**src/rtl/bcd_countdown_timer_pkg.sv**
```systemverilog
// Shared types and constants for the two-digit BCD countdown timer.
// The FSM state encoding, the largest legal BCD digit and the default digit width.
package bcd_countdown_timer_pkg;

    typedef enum logic [1:0] {
        ST_IDLE  = 2'd0,
        ST_RUN   = 2'd1,
        ST_PAUSE = 2'd2,
        ST_DONE  = 2'd3
    } state_t;

    localparam logic [3:0] BCD_MAX       = 4'h9;
    localparam int         DEFAULT_NBITS = 4;

endpackage

```
**src/rtl/bcd_countdown_timer_if.sv**
```systemverilog
// Control and status bundle of the BCD countdown timer.
// master drives the controls and presets, slave is the timer itself.
interface bcd_countdown_timer_if
    import bcd_countdown_timer_pkg::*;
#(
    parameter int NBITS = DEFAULT_NBITS
);
    logic             load;
    logic [NBITS-1:0] preset_u;
    logic [NBITS-1:0] preset_d;
    logic             start;
    logic             stop;
    logic [NBITS-1:0] counter_u;
    logic [NBITS-1:0] counter_d;
    logic             running;
    logic             expired;
    logic             done;

    modport master (
        output load, preset_u, preset_d, start, stop,
        input  counter_u, counter_d, running, expired, done
    );

    modport slave (
        input  load, preset_u, preset_d, start, stop,
        output counter_u, counter_d, running, expired, done
    );
endinterface

```
**src/rtl/bcd_digit_down.sv**
```systemverilog
// One BCD down-counting digit with a saturating parallel load.
// borrow_in is the decrement enable; borrow_out chains into the next more significant digit.
module bcd_digit_down
    import bcd_countdown_timer_pkg::*;
#(
    parameter int NBITS = DEFAULT_NBITS
) (
    input  logic             clk,
    input  logic             reset,
    input  logic             load,
    input  logic [NBITS-1:0] load_val,
    input  logic             borrow_in,
    output logic [NBITS-1:0] digit,
    output logic             borrow_out
);
    localparam logic [NBITS-1:0] DMAX = NBITS'(BCD_MAX);

    always_ff @(posedge clk) begin
        if (reset) begin
            digit <= '0;
        end else if (load) begin
            digit <= (load_val > DMAX) ? DMAX : load_val;
        end else if (borrow_in) begin
            digit <= (digit == '0) ? DMAX : digit - NBITS'(1);
        end
    end

    assign borrow_out = (digit == '0) && borrow_in;

endmodule

```
**src/rtl/bcd_countdown_timer.sv**
```systemverilog
// Two-digit BCD countdown timer: prescaler-driven tick, IDLE/RUN/PAUSE/DONE control FSM.
// The tick is a clock enable into the digit registers; everything runs on clk.
//
// state | meaning
// IDLE  | count loaded or reset, waiting for start with a non-zero count
// RUN   | prescaler advancing, count decrements once per FRECUENCY cycles
// PAUSE | prescaler and count frozen, start resumes from the held phase
// DONE  | count reached 00, expired high, only load/reset leave
module bcd_countdown_timer
    import bcd_countdown_timer_pkg::*;
#(
    parameter int NBITS     = DEFAULT_NBITS,
    parameter int FRECUENCY = 10000000
) (
    input logic                  clk,
    input logic                  reset,
    bcd_countdown_timer_if.slave bus
);
    localparam int              PW       = (FRECUENCY > 2) ? $clog2(FRECUENCY) : 1;
    localparam logic [PW-1:0]   PRE_LAST = PW'(FRECUENCY - 1);

    state_t        state;
    logic [PW-1:0] prescaler;
    logic          tick;
    logic          dec_en;
    logic          units_borrow;
    logic          tens_borrow;
    logic          count_zero;
    logic          count_one;

    assign tick       = (state == ST_RUN) && (prescaler == PRE_LAST);
    assign dec_en     = tick && !bus.load && !bus.stop;
    assign count_zero = (bus.counter_d == '0) && (bus.counter_u == '0);
    assign count_one  = (bus.counter_d == '0) && (bus.counter_u == NBITS'(1));

    bcd_digit_down #(.NBITS(NBITS)) u_units (
        .clk        (clk),
        .reset      (reset),
        .load       (bus.load),
        .load_val   (bus.preset_u),
        .borrow_in  (dec_en),
        .digit      (bus.counter_u),
        .borrow_out (units_borrow)
    );

    bcd_digit_down #(.NBITS(NBITS)) u_tens (
        .clk        (clk),
        .reset      (reset),
        .load       (bus.load),
        .load_val   (bus.preset_d),
        .borrow_in  (units_borrow),
        .digit      (bus.counter_d),
        .borrow_out (tens_borrow)
    );

    always_ff @(posedge clk) begin
        if (reset) begin
            state       <= ST_IDLE;
            prescaler   <= '0;
            bus.running <= 1'b0;
            bus.expired <= 1'b0;
            bus.done    <= 1'b0;
        end else begin
            bus.done <= 1'b0;
            if (bus.load) begin
                state       <= ST_IDLE;
                prescaler   <= '0;
                bus.running <= 1'b0;
                bus.expired <= 1'b0;
            end else begin
                case (state)
                    ST_IDLE: begin
                        if (bus.start && !bus.stop && !count_zero) begin
                            state       <= ST_RUN;
                            bus.running <= 1'b1;
                        end
                    end
                    ST_RUN: begin
                        if (bus.stop) begin
                            state       <= ST_PAUSE;
                            bus.running <= 1'b0;
                        end else if (tick) begin
                            prescaler <= '0;
                            // a tens borrow-out would mean stepping below 00; stop there too
                            if (count_one || tens_borrow) begin
                                state       <= ST_DONE;
                                bus.running <= 1'b0;
                                bus.expired <= 1'b1;
                                bus.done    <= 1'b1;
                            end
                        end else begin
                            prescaler <= prescaler + PW'(1);
                        end
                    end
                    ST_PAUSE: begin
                        if (bus.start && !bus.stop) begin
                            state       <= ST_RUN;
                            bus.running <= 1'b1;
                        end
                    end
                    ST_DONE: begin
                        bus.expired <= 1'b1;
                    end
                    default: begin
                        state       <= ST_IDLE;
                        bus.running <= 1'b0;
                        bus.expired <= 1'b0;
                    end
                endcase
            end
        end
    end

endmodule
```
**src/flat_wrapper.sv**
```systemverilog
// flat-port wrapper written by rule: the top's interface ports become plain ports
module bcd_countdown_timer_flat import bcd_countdown_timer_pkg::*;
#(
    parameter int NBITS     = DEFAULT_NBITS,
    parameter int FRECUENCY = 10000000
)
  (clk, reset, bus_load, bus_preset_u, bus_preset_d, bus_start, bus_stop, bus_counter_u, bus_counter_d, bus_running, bus_expired, bus_done);
  bcd_countdown_timer_if #(.NBITS(NBITS)) bus_i ();
  input logic clk;
  input logic reset;
  input wire logic [$bits(bus_i.load)-1:0] bus_load;
  input wire logic [$bits(bus_i.preset_u)-1:0] bus_preset_u;
  input wire logic [$bits(bus_i.preset_d)-1:0] bus_preset_d;
  input wire logic [$bits(bus_i.start)-1:0] bus_start;
  input wire logic [$bits(bus_i.stop)-1:0] bus_stop;
  output wire logic [$bits(bus_i.counter_u)-1:0] bus_counter_u;
  output wire logic [$bits(bus_i.counter_d)-1:0] bus_counter_d;
  output wire logic [$bits(bus_i.running)-1:0] bus_running;
  output wire logic [$bits(bus_i.expired)-1:0] bus_expired;
  output wire logic [$bits(bus_i.done)-1:0] bus_done;
  assign bus_i.load = bus_load;
  assign bus_i.preset_u = bus_preset_u;
  assign bus_i.preset_d = bus_preset_d;
  assign bus_i.start = bus_start;
  assign bus_i.stop = bus_stop;
  assign bus_counter_u = bus_i.counter_u;
  assign bus_counter_d = bus_i.counter_d;
  assign bus_running = bus_i.running;
  assign bus_expired = bus_i.expired;
  assign bus_done = bus_i.done;
  bcd_countdown_timer #(.NBITS(NBITS), .FRECUENCY(FRECUENCY)) u_core (.clk(clk), .reset(reset), .bus(bus_i));
endmodule
```
**config.mk**
```make
export PLATFORM = ihp-sg13g2
export DESIGN_NAME = bcd_countdown_timer_flat
export DESIGN_NICKNAME = d
export VERILOG_FILES = /design/src/rtl/bcd_countdown_timer_pkg.sv /design/src/rtl/bcd_countdown_timer_if.sv /design/src/rtl/bcd_digit_down.sv /design/src/rtl/bcd_countdown_timer.sv /design/src/flat_wrapper.sv
export SDC_FILE = /design/constraint.sdc
export NUM_CORES = 1
export LEC_CHECK = 0
export BUFFER_PORTS_ARGS = -buffer_cell sg13g2_buf_2
export CAP_MARGIN = 0
export CORE_MARGIN = 25
export CORE_UTILIZATION = 55
export CTS_BUF_LIST = sg13g2_buf_4
export CTS_CLUSTER_SIZE = 8
export DETAILED_ROUTE_END_ITERATION = 7
export PLACE_DENSITY = 0.77
export SLEW_MARGIN = 20
export SYNTH_ARGS = -nofsm -noshare
export SYNTH_HDL_FRONTEND = slang
export SYNTH_SLANG_ARGS = --single-unit
```
**constraint.sdc**
```tcl
create_clock -name clk -period 2.12 [get_ports clk]
set_clock_uncertainty 0.15 [all_clocks]
set_input_delay 0.318 -clock clk [delete_from_list [all_inputs] [get_ports clk]]
set_output_delay 0.318 -clock clk [all_outputs]
set_load 0.005 [all_outputs]
```
Word-level counts from Yosys, hierarchy flattened
Cells that the tools add are included.
Word-level totals
  flip-flop bits (word level): 37
  input port bits: 13
  output and inout port bits: 11
  logic and storage cells: 78
Operators by class
  add/subtract/negate cells: 3
  order comparisons: 2
  equality and inequality tests: 12
  mux-type cells: 26
  bitwise logic cells: 3
  reductions and logical operators: 25
Operators by type and width (count)
  two-way mux 4 bit: 8
  adder 24 x 1 -> 24 bit, second input constant: 1
  equality test 24 bit, second input constant: 1
  two-way mux 24 bit: 1
  two-way mux 2 bit: 5
  logical AND 1 bit: 9
  two-way mux 1 bit: 9
  greater-than comparator 4 bit, second input constant: 2
  zero test 4 bit: 2
  subtractor 4 x 1 -> 4 bit, second input constant: 2
  != test 2 x 1 -> 1 bit, second input constant: 3
  case mux 2 bit (3 select lines): 1
  nonzero test 2 bit: 3
  AND reduction 5 bit: 1
  OR reduction 5 bit: 1
  equality test 2 bit, second input constant: 2
  equality test 4 x 1 -> 1 bit, second input constant: 1
  != test 2 bit, second input constant: 2
  AND reduction 4 bit: 1
  zero test 1 bit: 3
  != test 3 x 2 -> 1 bit, second input constant: 1
  != test 3 bit, second input constant: 1
  NOT 1 bit: 3
  case mux 1 bit (3 select lines): 1
  other kinds (7): 7

Longest topological paths before layout
Gate-level depths: netlist (run 1).
  word-level depth: 11
  depth in mapped cells: 7
  gate-level depth less buffers: 5

Modules after synthesis
A second synthesis (run 1) with hierarchy kept.
Second synthesis, totals
  cells, all modules: 250
  area, all modules: 3899.0 sq um
By module, submodules not included
  bcd_countdown_timer: instances 1, cells an instance 186, area each 2955.6 sq um, sequential area each 1420.7 sq um
  bcd_digit_down: instances 2, cells an instance 32, area each 471.7 sq um, sequential area each 196.0 sq um

Least setup slack after synthesis (run 1)
Ideal clock, no wire load.
  path kind: input -> register
  start point: input bus_stop
  end point: register u_core.u_tens.digit[3]
  setup time: 0.120 ns
  arrival time: 1.155 ns
  data required time: 1.850 ns
  path slack: 0.695 ns
  cell stages on the path: 6
  buffers on the path: 1
  cell sequence: nor2b_2 > nand3_1 > buf_4 > nor4_2 > mux2_2 > nor2b_1
Between the ends
  cells in the longest elaborated chain, start to end: 4
RTL lines
  from (decl): RTL line flat_wrapper.sv:15  | input wire logic [$bits(bus_i.stop)-1:0] bus_stop;
  zero test 1 bit: RTL line bcd_countdown_timer.sv:32  | assign dec_en = tick && !bus.load && !bus.stop;
  logical AND 1 bit: RTL line bcd_countdown_timer.sv:32
  logical AND 1 bit: RTL line bcd_digit_down.sv:28  | assign borrow_out = (digit == '0) && borrow_in;
  nonzero test 2 bit (no line)
  to (signal assigned): RTL line bcd_digit_down.sv:22  | digit <= (load_val > DMAX) ? DMAX : load_val;
  to (signal assigned): RTL line bcd_digit_down.sv:24  | digit <= (digit == '0) ? DMAX : digit - NBITS'(1);
  to (decl): RTL line bcd_digit_down.sv:13  | output logic [NBITS-1:0] digit,
No other way between the ends.
A chain may end at the register's enable or synchronous reset.

Final worst setup path (run 1)
  start point: register u_core.prescaler[15]
  end point: register u_core.u_tens.digit[3]
Between the ends
  cells in the longest elaborated chain, start to end: 6
RTL lines
  from (decl): RTL line bcd_countdown_timer.sv:23  | logic [PW-1:0] prescaler;
  from (signal assigned): RTL line bcd_countdown_timer.sv:92  | prescaler <= prescaler + PW'(1);
  equality test 24 bit: RTL line bcd_countdown_timer.sv:31  | assign tick = (state == ST_RUN) && (prescaler == PRE_LAST);
  logical AND 1 bit: RTL line bcd_countdown_timer.sv:31
  logical AND 1 bit (2 in a row): RTL line bcd_countdown_timer.sv:32
  logical AND 1 bit: RTL line bcd_digit_down.sv:28
  nonzero test 2 bit (no line)
No other way between the ends.

==> results of run 1 <==
-- Yosys cell counts, drive strengths merged --
library cell	instances
or3	1
nor3	10
xor2	11
dfrbpq	37
nor4	13
o21ai	8
nand2	14
a21oi	9
nand3	14
mux2	3
inv	6
nor2	48
and2	7
or2	7
a22oi	2
and4	5
a221oi	3
and3	5
xnor2	12
nor2b	14
a21o	1
buf	9
nand4	12
nand2b	4
tiehi	1
nand3b	5
-- metal layers --
| layer | wire length, microns | up-vias | share of wire [%] | track usage, % |
|---|---|---|---|---|
| Metal1 | - | 1042 | - | - |
| Metal2 | 4000 | 818 | 58 | 14.3 |
| Metal3 | 2800 | 20 | 41 | 7.99 |
| Metal4 | 96 | 0 | 1.4 | 0 |
| Metal5 | 0 | - | 0 | 0 |
-- power by group --
group	total (mW)	switching [mW]	internal (mW)
Sequential	0.965	0.00986	0.956
Combinational	0.0843	0.0485	0.0358
Clock	0.329	0.170	0.160
-- area by class of cell --
type                    count  share of cell area, %
tie cells                  37                   5.82
repair buffers             31                   5.78
clock buffers               9                   2.83
inverters                   6                  0.708
multi-input cells         208                   45.2
flip-flops and latches     37                   39.3
clock inverters             3                  0.354
-- sequential cells by signal, summed over array words and instances, names as in the netlist --
name                  count
u_core.bus.done           1
u_core.prescaler         24
u_core.u_units.digit      4
u_core.u_tens.digit       4
u_core.state              2
u_core.bus.expired        1
u_core.bus.running        1
-- per-stage QoR --
stage	total power, mW	setup WS, ns	hold slack, ns	utilization (%)	instance area (sq um)
after floorplan	1.03	0.695	0.158	-	4280
after global placement	1.06	0.450	0.174	63.3	4470
after detailed placement	1.06	0.414	0.171	63.3	4470
after CTS	1.39	0.470	0.143	65.3	4620
after global routing	1.43	0.336	0.141	65.3	4620
final	1.38	0.488	0.148	65.3	4620
-- cells by family after synthesis --
group                  synth area share [%]
other                                 0.181
buffers and inverters                  2.80
XOR/XNOR                               8.30
AO/OA/AOI/OAI                          5.77
AND/OR/NAND/NOR                        36.5
flip-flops                             45.1
multiplexers                           1.40
-- worst max-delay path, cell delays in order (launching register included) --
cell	delay, ns
sg13g2_dfrbpq_1	0.27
sg13g2_nor2b_1	0.17
sg13g2_nand4_1	0.19
sg13g2_nor4_2	0.31
sg13g2_buf_1	0.19
sg13g2_mux2_2	0.20
sg13g2_nor2b_1	0.05
-- cells in the final DEF (no fill, tap or decap), types with 2 or more instances in the layout --
master,n
sg13g2_nand3b_1,5
sg13g2_nor3_1,10
sg13g2_buf_1,8
sg13g2_and2_1,7
sg13g2_and3_1,5
sg13g2_a21oi_1,9
sg13g2_nand2_1,14
sg13g2_nand3_1,14
sg13g2_nand2b_1,3
sg13g2_a221oi_1,3
sg13g2_inv_1,9
sg13g2_o21ai_1,8
sg13g2_and4_1,5
sg13g2_nor4_1,12
sg13g2_nor2b_2,2
sg13g2_dfrbpq_1,37
sg13g2_a22oi_1,2
sg13g2_buf_4,9
sg13g2_nor2_1,48
sg13g2_nand4_1,12
sg13g2_buf_2,23
sg13g2_xor2_1,11
sg13g2_xnor2_1,12
sg13g2_or2_1,7
sg13g2_nor2b_1,12
sg13g2_tiehi,37
sg13g2_mux2_1,2
-- worst min path at each step --
| stage | from | endpoint | slack, ns |
|---|---|---|---|
| global placement | u_core.prescaler[6]$_SDFFE_PP0P_ | u_core.prescaler[6]$_SDFFE_PP0P_ | 0.17 |
| floorplan | u_core.prescaler[2]$_SDFFE_PP0P_ | u_core.prescaler[2]$_SDFFE_PP0P_ | 0.16 |
| CTS | bus_preset_u[3] | u_core.u_units.digit[0]$_SDFFE_PP0P_ | 0.14 |
| global route | bus_preset_u[0] | u_core.u_units.digit[0]$_SDFFE_PP0P_ | 0.14 |
| finish | bus_preset_u[3] | u_core.u_units.digit[0]$_SDFFE_PP0P_ | 0.15 |
| detailed placement | u_core.prescaler[6]$_SDFFE_PP0P_ | u_core.prescaler[6]$_SDFFE_PP0P_ | 0.17 |
==> impl_results.md, run 1 <==
* Result of the run: completed
* Boundary pin count at 24
* DRT Pass-1 Iters at 4
* Library cell used as clock root buffer: sg13g2_buf_4
* Number of synthesis warnings at 1
* Cell types occupying the most area after synthesis: sg13g2_dfrbpq_1, sg13g2_nor2_1, sg13g2_xnor2_1, sg13g2_xor2_1, sg13g2_nand4_1
* Area of the multi-input gates at 2090 sq um
* Total CTS buffers at 9
* Share of the clock period used by the worst path at 77.0%
* Cts-stage hold buffer count at 0
* Static Leakage at 164 nW
* Worst Setup End Kind: register
* Maximum fanout along the worst path at 8
* Mapped Cells at approximately 260
* Post-placement cell count at 319
* Critical path start-end classification: register to register
* Setup TNS after final layout at 0 ns
* Number of antenna violations at the first check in global routing at 0
* Clock tree from TritonCTS: built
* Filler cell count in the final layout at 399
* Critical Path Start: u_core.prescaler[15]$_SDFFE_PP0P_
* Final setup violation count at 0
* Vertical die dimension at 136 microns
* Cell Pwr Density at between 200 and 300 nW/um^2
* Flop2flop setup slack at 0.49 ns
* Die footprint at around 18,000 sq um
* Number of vias per cell at 5.68
* GRT Resource Usage Total at 5.38%
* Final critical path time including I/O delays and setup at approximately 1.6 ns
* Number of different library cells in the post-synthesis netlist at 31
* Clock edge transition at the registers on the reported setup and hold paths at 0.04 ns
* DR DRC count at 0
* Overflow left after global routing at 0
* DR WL/cell at 20.8 microns
* Capture point of the critical path: u_core.u_tens.digit[3]$_SDFFE_PP0P_
* First-pass GRT wire length at 11.0 mm
* Violation count after the first detailed-route iteration at 98
* Number of well taps at 0
* Post-synthesis cell area at 4020 sq um
* GPL Wtd Cong at 0.490
* Crit Reg-Reg Endpoint: u_core.u_tens.digit[3]$_SDFFE_PP0P_
* Quantity of I/O buffers inserted on ports at 23
* Post-detailed-route count of antenna-violating nets at 0
* Setup repair after global routing missed its margin: no
* Arrival time at the worst endpoint at 1.59 ns
* Count of clock tree sinks at 37
* Cell taking the most area after synthesis: sg13g2_dfrbpq_1
* Vias in the first global route at 1,897
* Area of the placeable core at about 7100 sq um
* Required time of the critical path at roughly 2.1 ns
* Share of post-route cells with drive strength above 1 at 11.2%
* Initial Util at 56.9%
* Total count of hold-check failures in the final report at 0
* Sequential fraction of the synthesis area at approximately 45%
* Post-cts gate resize count at 0
* Bufs on Longest Clock Path at 2
* Flip-flop and latch count after synthesis at 37
* Peak clock frequency supported by timing at approximately 610 MHz
* Routed Wire Length at between 6 and 7 mm
* Site row count at 22
* Layout net count at between 300 and 400
* Launch point of the worst reg-to-reg path: u_core.prescaler[15]$_SDFFE_PP0P_
* Transition time at the pin with the least slew margin at roughly 0.38 ns
* Worst-Skew Late Latency at 0.23 ns
* Cell count of the worst reg-to-reg path at 6
* Die X-Extent at 136 microns
* Worst hold-check path type: primary input to register
* Number of buffers inserted by post-CTS setup repair at 0
* Area used by sequential logic in the layout at 1810 sq um
* Type of element launching the critical path: register
* Maximum number of pins on one net before global-route repair at 9
* Worst hold stages at 3
* Routed vias at 1,880
* Maximum Capacitance Violations at 0
* Mapped Avg Cell Area at between 15 and 20 sq um
* Maximum resistive drop on vdd at 3040 uV
* Maximum level of the CTS H-tree at 3
* Rel. slew slack at 84.8%
* Pins over their fanout limit at 0
* Post-layout instance count excluding filler cells at 331
* Area share of the leading cell type in the synthesized netlist at 45.1%
* Antenna cell count at 0
* Area overhead of the layout relative to synthesis at 14.8%
* HPWL after DPL at 5.34 mm
* Fin. max-slew vios at 0
Note: power is estimated with default switching activity, not from simulation.
==> run 2, diff against run 1 <==
Clock period 2.12 ns to 1.58 ns, I/O delays scaled along.
==> run 2 against run 1 <==
Design area grew 3.0%. Critical endpoint is now u_core.prescaler[6]$_SDFFE_PP0P_. Hold slack lost 0.057 ns. Utilization grew 2.0 points. Clock power grew 29%. Combinational power grew 53%. First-iteration DRC count grew 10%. Power grew 34%. Via count grew 4.5%. Die area is the same.
==> impl_results.md, run 2 (synthesis gave the netlist of run 1 again) <==
* Routed Wire Length at 6.94 mm (was 6.89 mm)
* Setup slack after placement at 0.0519 ns (was 0.414 ns)
* Vertical die dimension at 136 microns (unchanged)
* Filler cell count in the final layout at 376 (was 399)
* Setup TNS after final layout at 0 ns (unchanged)
* Worst hold-check path type: primary input to register (unchanged)
* Clock tree from TritonCTS: built (unchanged)
* Critical path start-end classification: register to register (unchanged)
* Post-Layout Inst Area at 4750 sq um (was 4620 sq um)
* Transition time at the pin with the least slew margin at 0.400 ns (was 0.381 ns)
* Result of the run: completed (unchanged)
* Worst-Skew Late Latency at 0.23 ns (about the same)
* DR DRC count at 0 (unchanged)
* Post-Place Cell Area at 4560 sq um (was 4470 sq um)
* Maximum fanout along the worst path at 7 (was 8)
* GPL Wtd Cong at 0.489 (was 0.490)
* Highest-count cells in the layout ignoring fill and taps: sg13g2_nor2_1, sg13g2_tiehi, sg13g2_dfrbpq_1, sg13g2_buf_2, sg13g2_buf_1 (was sg13g2_nor2_1, sg13g2_dfrbpq_1, sg13g2_tiehi, sg13g2_buf_2)
* Antenna cell count at 0 (unchanged)
* Static Leakage at 156 nW (was 164 nW)
* Violation count after the first detailed-route iteration at 108 (was 98)
* Final WS setup at 0.124 ns (was 0.488 ns)
* Site row count at 22 (unchanged)
* Routed vias at 1,965 (was 1,880)
* Register with the highest flop count: u_core.prescaler (unchanged)
* Final critical path time including I/O delays and setup at 1.46 ns (was 1.63 ns)
* Peak clock frequency supported by timing at 687 MHz (was 613 MHz)
* Maximum resistive drop on vdd at 3240 uV (was 3040 uV)
* Final core occ at 67.3% (was 65.3%)
* Share of post-route cells with drive strength above 1 at 11.5% (was 11.2%)
* Area of the placeable core at 7070 sq um (unchanged)
* Number of antenna violations at the first check in global routing at 0 (unchanged)
* Rel. slew slack at 84.1% (was 84.8%)
* DRT Pass-1 Iters at 4 (unchanged)
* Die X-Extent at 136 microns (unchanged)
* Maximum Capacitance Violations at 0 (unchanged)
* Flip-flop count of the largest register, all copies and words added at 24 (unchanged)
* Initial Util at 56.9% (unchanged)
* Area used by sequential logic in the layout at 1810 sq um (about the same)
* Number of well taps at 0 (unchanged)
* Worst Setup End Kind: register (unchanged)
* GRT Resource Usage Total at 5.53% (was 5.38%)
* Arrival time at the worst endpoint at 1.41 ns (was 1.59 ns)
* Die footprint at 18,400 sq um (unchanged)
* Type of element launching the critical path: register (unchanged)
* Cell Pwr Density at 388 nW/um^2 (was 299 nW/um^2)
* Pins over their fanout limit at 0 (unchanged)
* Quantity of I/O buffers inserted on ports at 23 (unchanged)
* Bufs on Longest Clock Path at 2 (unchanged)
* Total count of hold-check failures in the final report at 0 (unchanged)
* Share of the clock period used by the worst path at 92.2% (was 77.0%)
* Count of clock tree sinks at 37 (unchanged)
* Most common cell after layout, fill and taps aside: sg13g2_nor2_1 (unchanged)
* Area of the multi-input gates at 2100 sq um (was 2090 sq um)
* Maximum number of pins on one net before global-route repair at 9 (unchanged)
* Clock edge transition at the registers on the reported setup and hold paths at 0.04 ns (about the same)
* Fin. max-slew vios at 0 (unchanged)
* Boundary pin count at 24 (unchanged)
* Biggest regs: u_core.prescaler: 24 flops, u_core.u_tens.digit: 4 flops, u_core.u_units.digit: 4 flops (unchanged)
* Setup repair after global routing missed its margin: no (unchanged)
* Final setup violation count at 0 (unchanged)
* Total CTS buffers at 9 (unchanged)
* Library cell used as clock root buffer: sg13g2_buf_4 (unchanged)
* Vias in the first global route at 1,973 (was 1,897)
* Maximum level of the CTS H-tree at 3 (unchanged)
* Post-detailed-route count of antenna-violating nets at 0 (unchanged)
* Area overhead of the layout relative to synthesis at 18.2% (was 14.8%)
* DR WL/cell at 19.9 microns (was 20.8 microns)
* Required time of the critical path at 1.53 ns (was 2.08 ns)
* First-pass GRT wire length at 11.4 mm (was 11.0 mm)
* HPWL after DPL at 5.46 mm (was 5.34 mm)
* Post-layout power at 1.84 mW (was 1.38 mW)
* Number of vias per cell at 5.65 (was 5.68)
* Layout net count at 360 (was 343)
* Overflow left after global routing at 0 (unchanged)
==> run 2: what timing repair did <==
action | CTS | global route
setup endpoints to repair | 0 | 13
endpoints found under the hold margin | 0 | 0
hold buffers | 0 | 0
setup buffers | 0 | 5
resized for setup | 0 | 3
==> run 2: per-stage QoR <==
| step | cells | hold WS [ns] |
|---|---|---|
| 3_5_place_dp | 331 | 0.185 |
| 2_1_floorplan | 297 | 0.158 |
| 6_report | 348 | 0.0918 |
| 3_3_place_gp | 331 | 0.178 |
| 4_1_cts | 343 | 0.0742 |
| 5_1_grt | 348 | 0.0693 |
==> run 2: cell type report <==
class | count | share of cell area, %
multi-input combinational | 208 | 44.2
sequential | 37 | 38.2
timing repair buffer | 48 | 8.24
tie | 37 | 5.65
clock buffer | 9 | 2.75
inverter | 6 | 0.687
clock inverter | 3 | 0.344
==> run 2: final timing paths <==
| path | startpoint | endpoint | slack, ns | cells past startpoint |
|---|---|---|---|---|
| hold / removal | bus_preset_u[3] | u_core.u_units.digit[0]$_SDFFE_PP0P_ | 0.09 | 3 |
| setup / recovery | u_core.state[1]$_SDFFE_PP0P_ | u_core.prescaler[6]$_SDFFE_PP0P_ | 0.12 | 5 |
| setup reg to reg | u_core.state[1]$_SDFFE_PP0P_ | u_core.prescaler[6]$_SDFFE_PP0P_ | 0.12 | 5 |
| hold reg to reg | u_core.bus.expired$_SDFFE_PP0P_ | u_core.bus.expired$_SDFFE_PP0P_ | 0.19 | 2 |
==> run 2: metal layers <==
| metal | vias up | GRT usage [%] | routed length [microns] | part of all wire (%) |
|---|---|---|---|---|
| Metal4 | 0 | 0 | 186 | 2.7 |
| Metal3 | 40 | 8.36 | 2900 | 42 |
| Metal1 | 1069 | - | - | - |
| Metal5 | - | 0 | 0 | 0 |
| Metal2 | 856 | 14.5 | 3860 | 56 |
==> run 2: power by group <==
part,total (mW),switching [mW],internal (mW)
Sequential,1.29,0.00812,1.28
Combinational,0.129,0.0743,0.0542
Clock,0.423,0.209,0.214
Total,1.84,0.291,1.55
==> run 2: critical path: stages (launching register included) <==
cell	delay (ns)
sg13g2_dfrbpq_1	0.24
sg13g2_nand2b_1	0.17
sg13g2_nor4_1	0.37
sg13g2_nand4_1	0.21
sg13g2_xor2_1	0.13
sg13g2_nor2_1	0.06
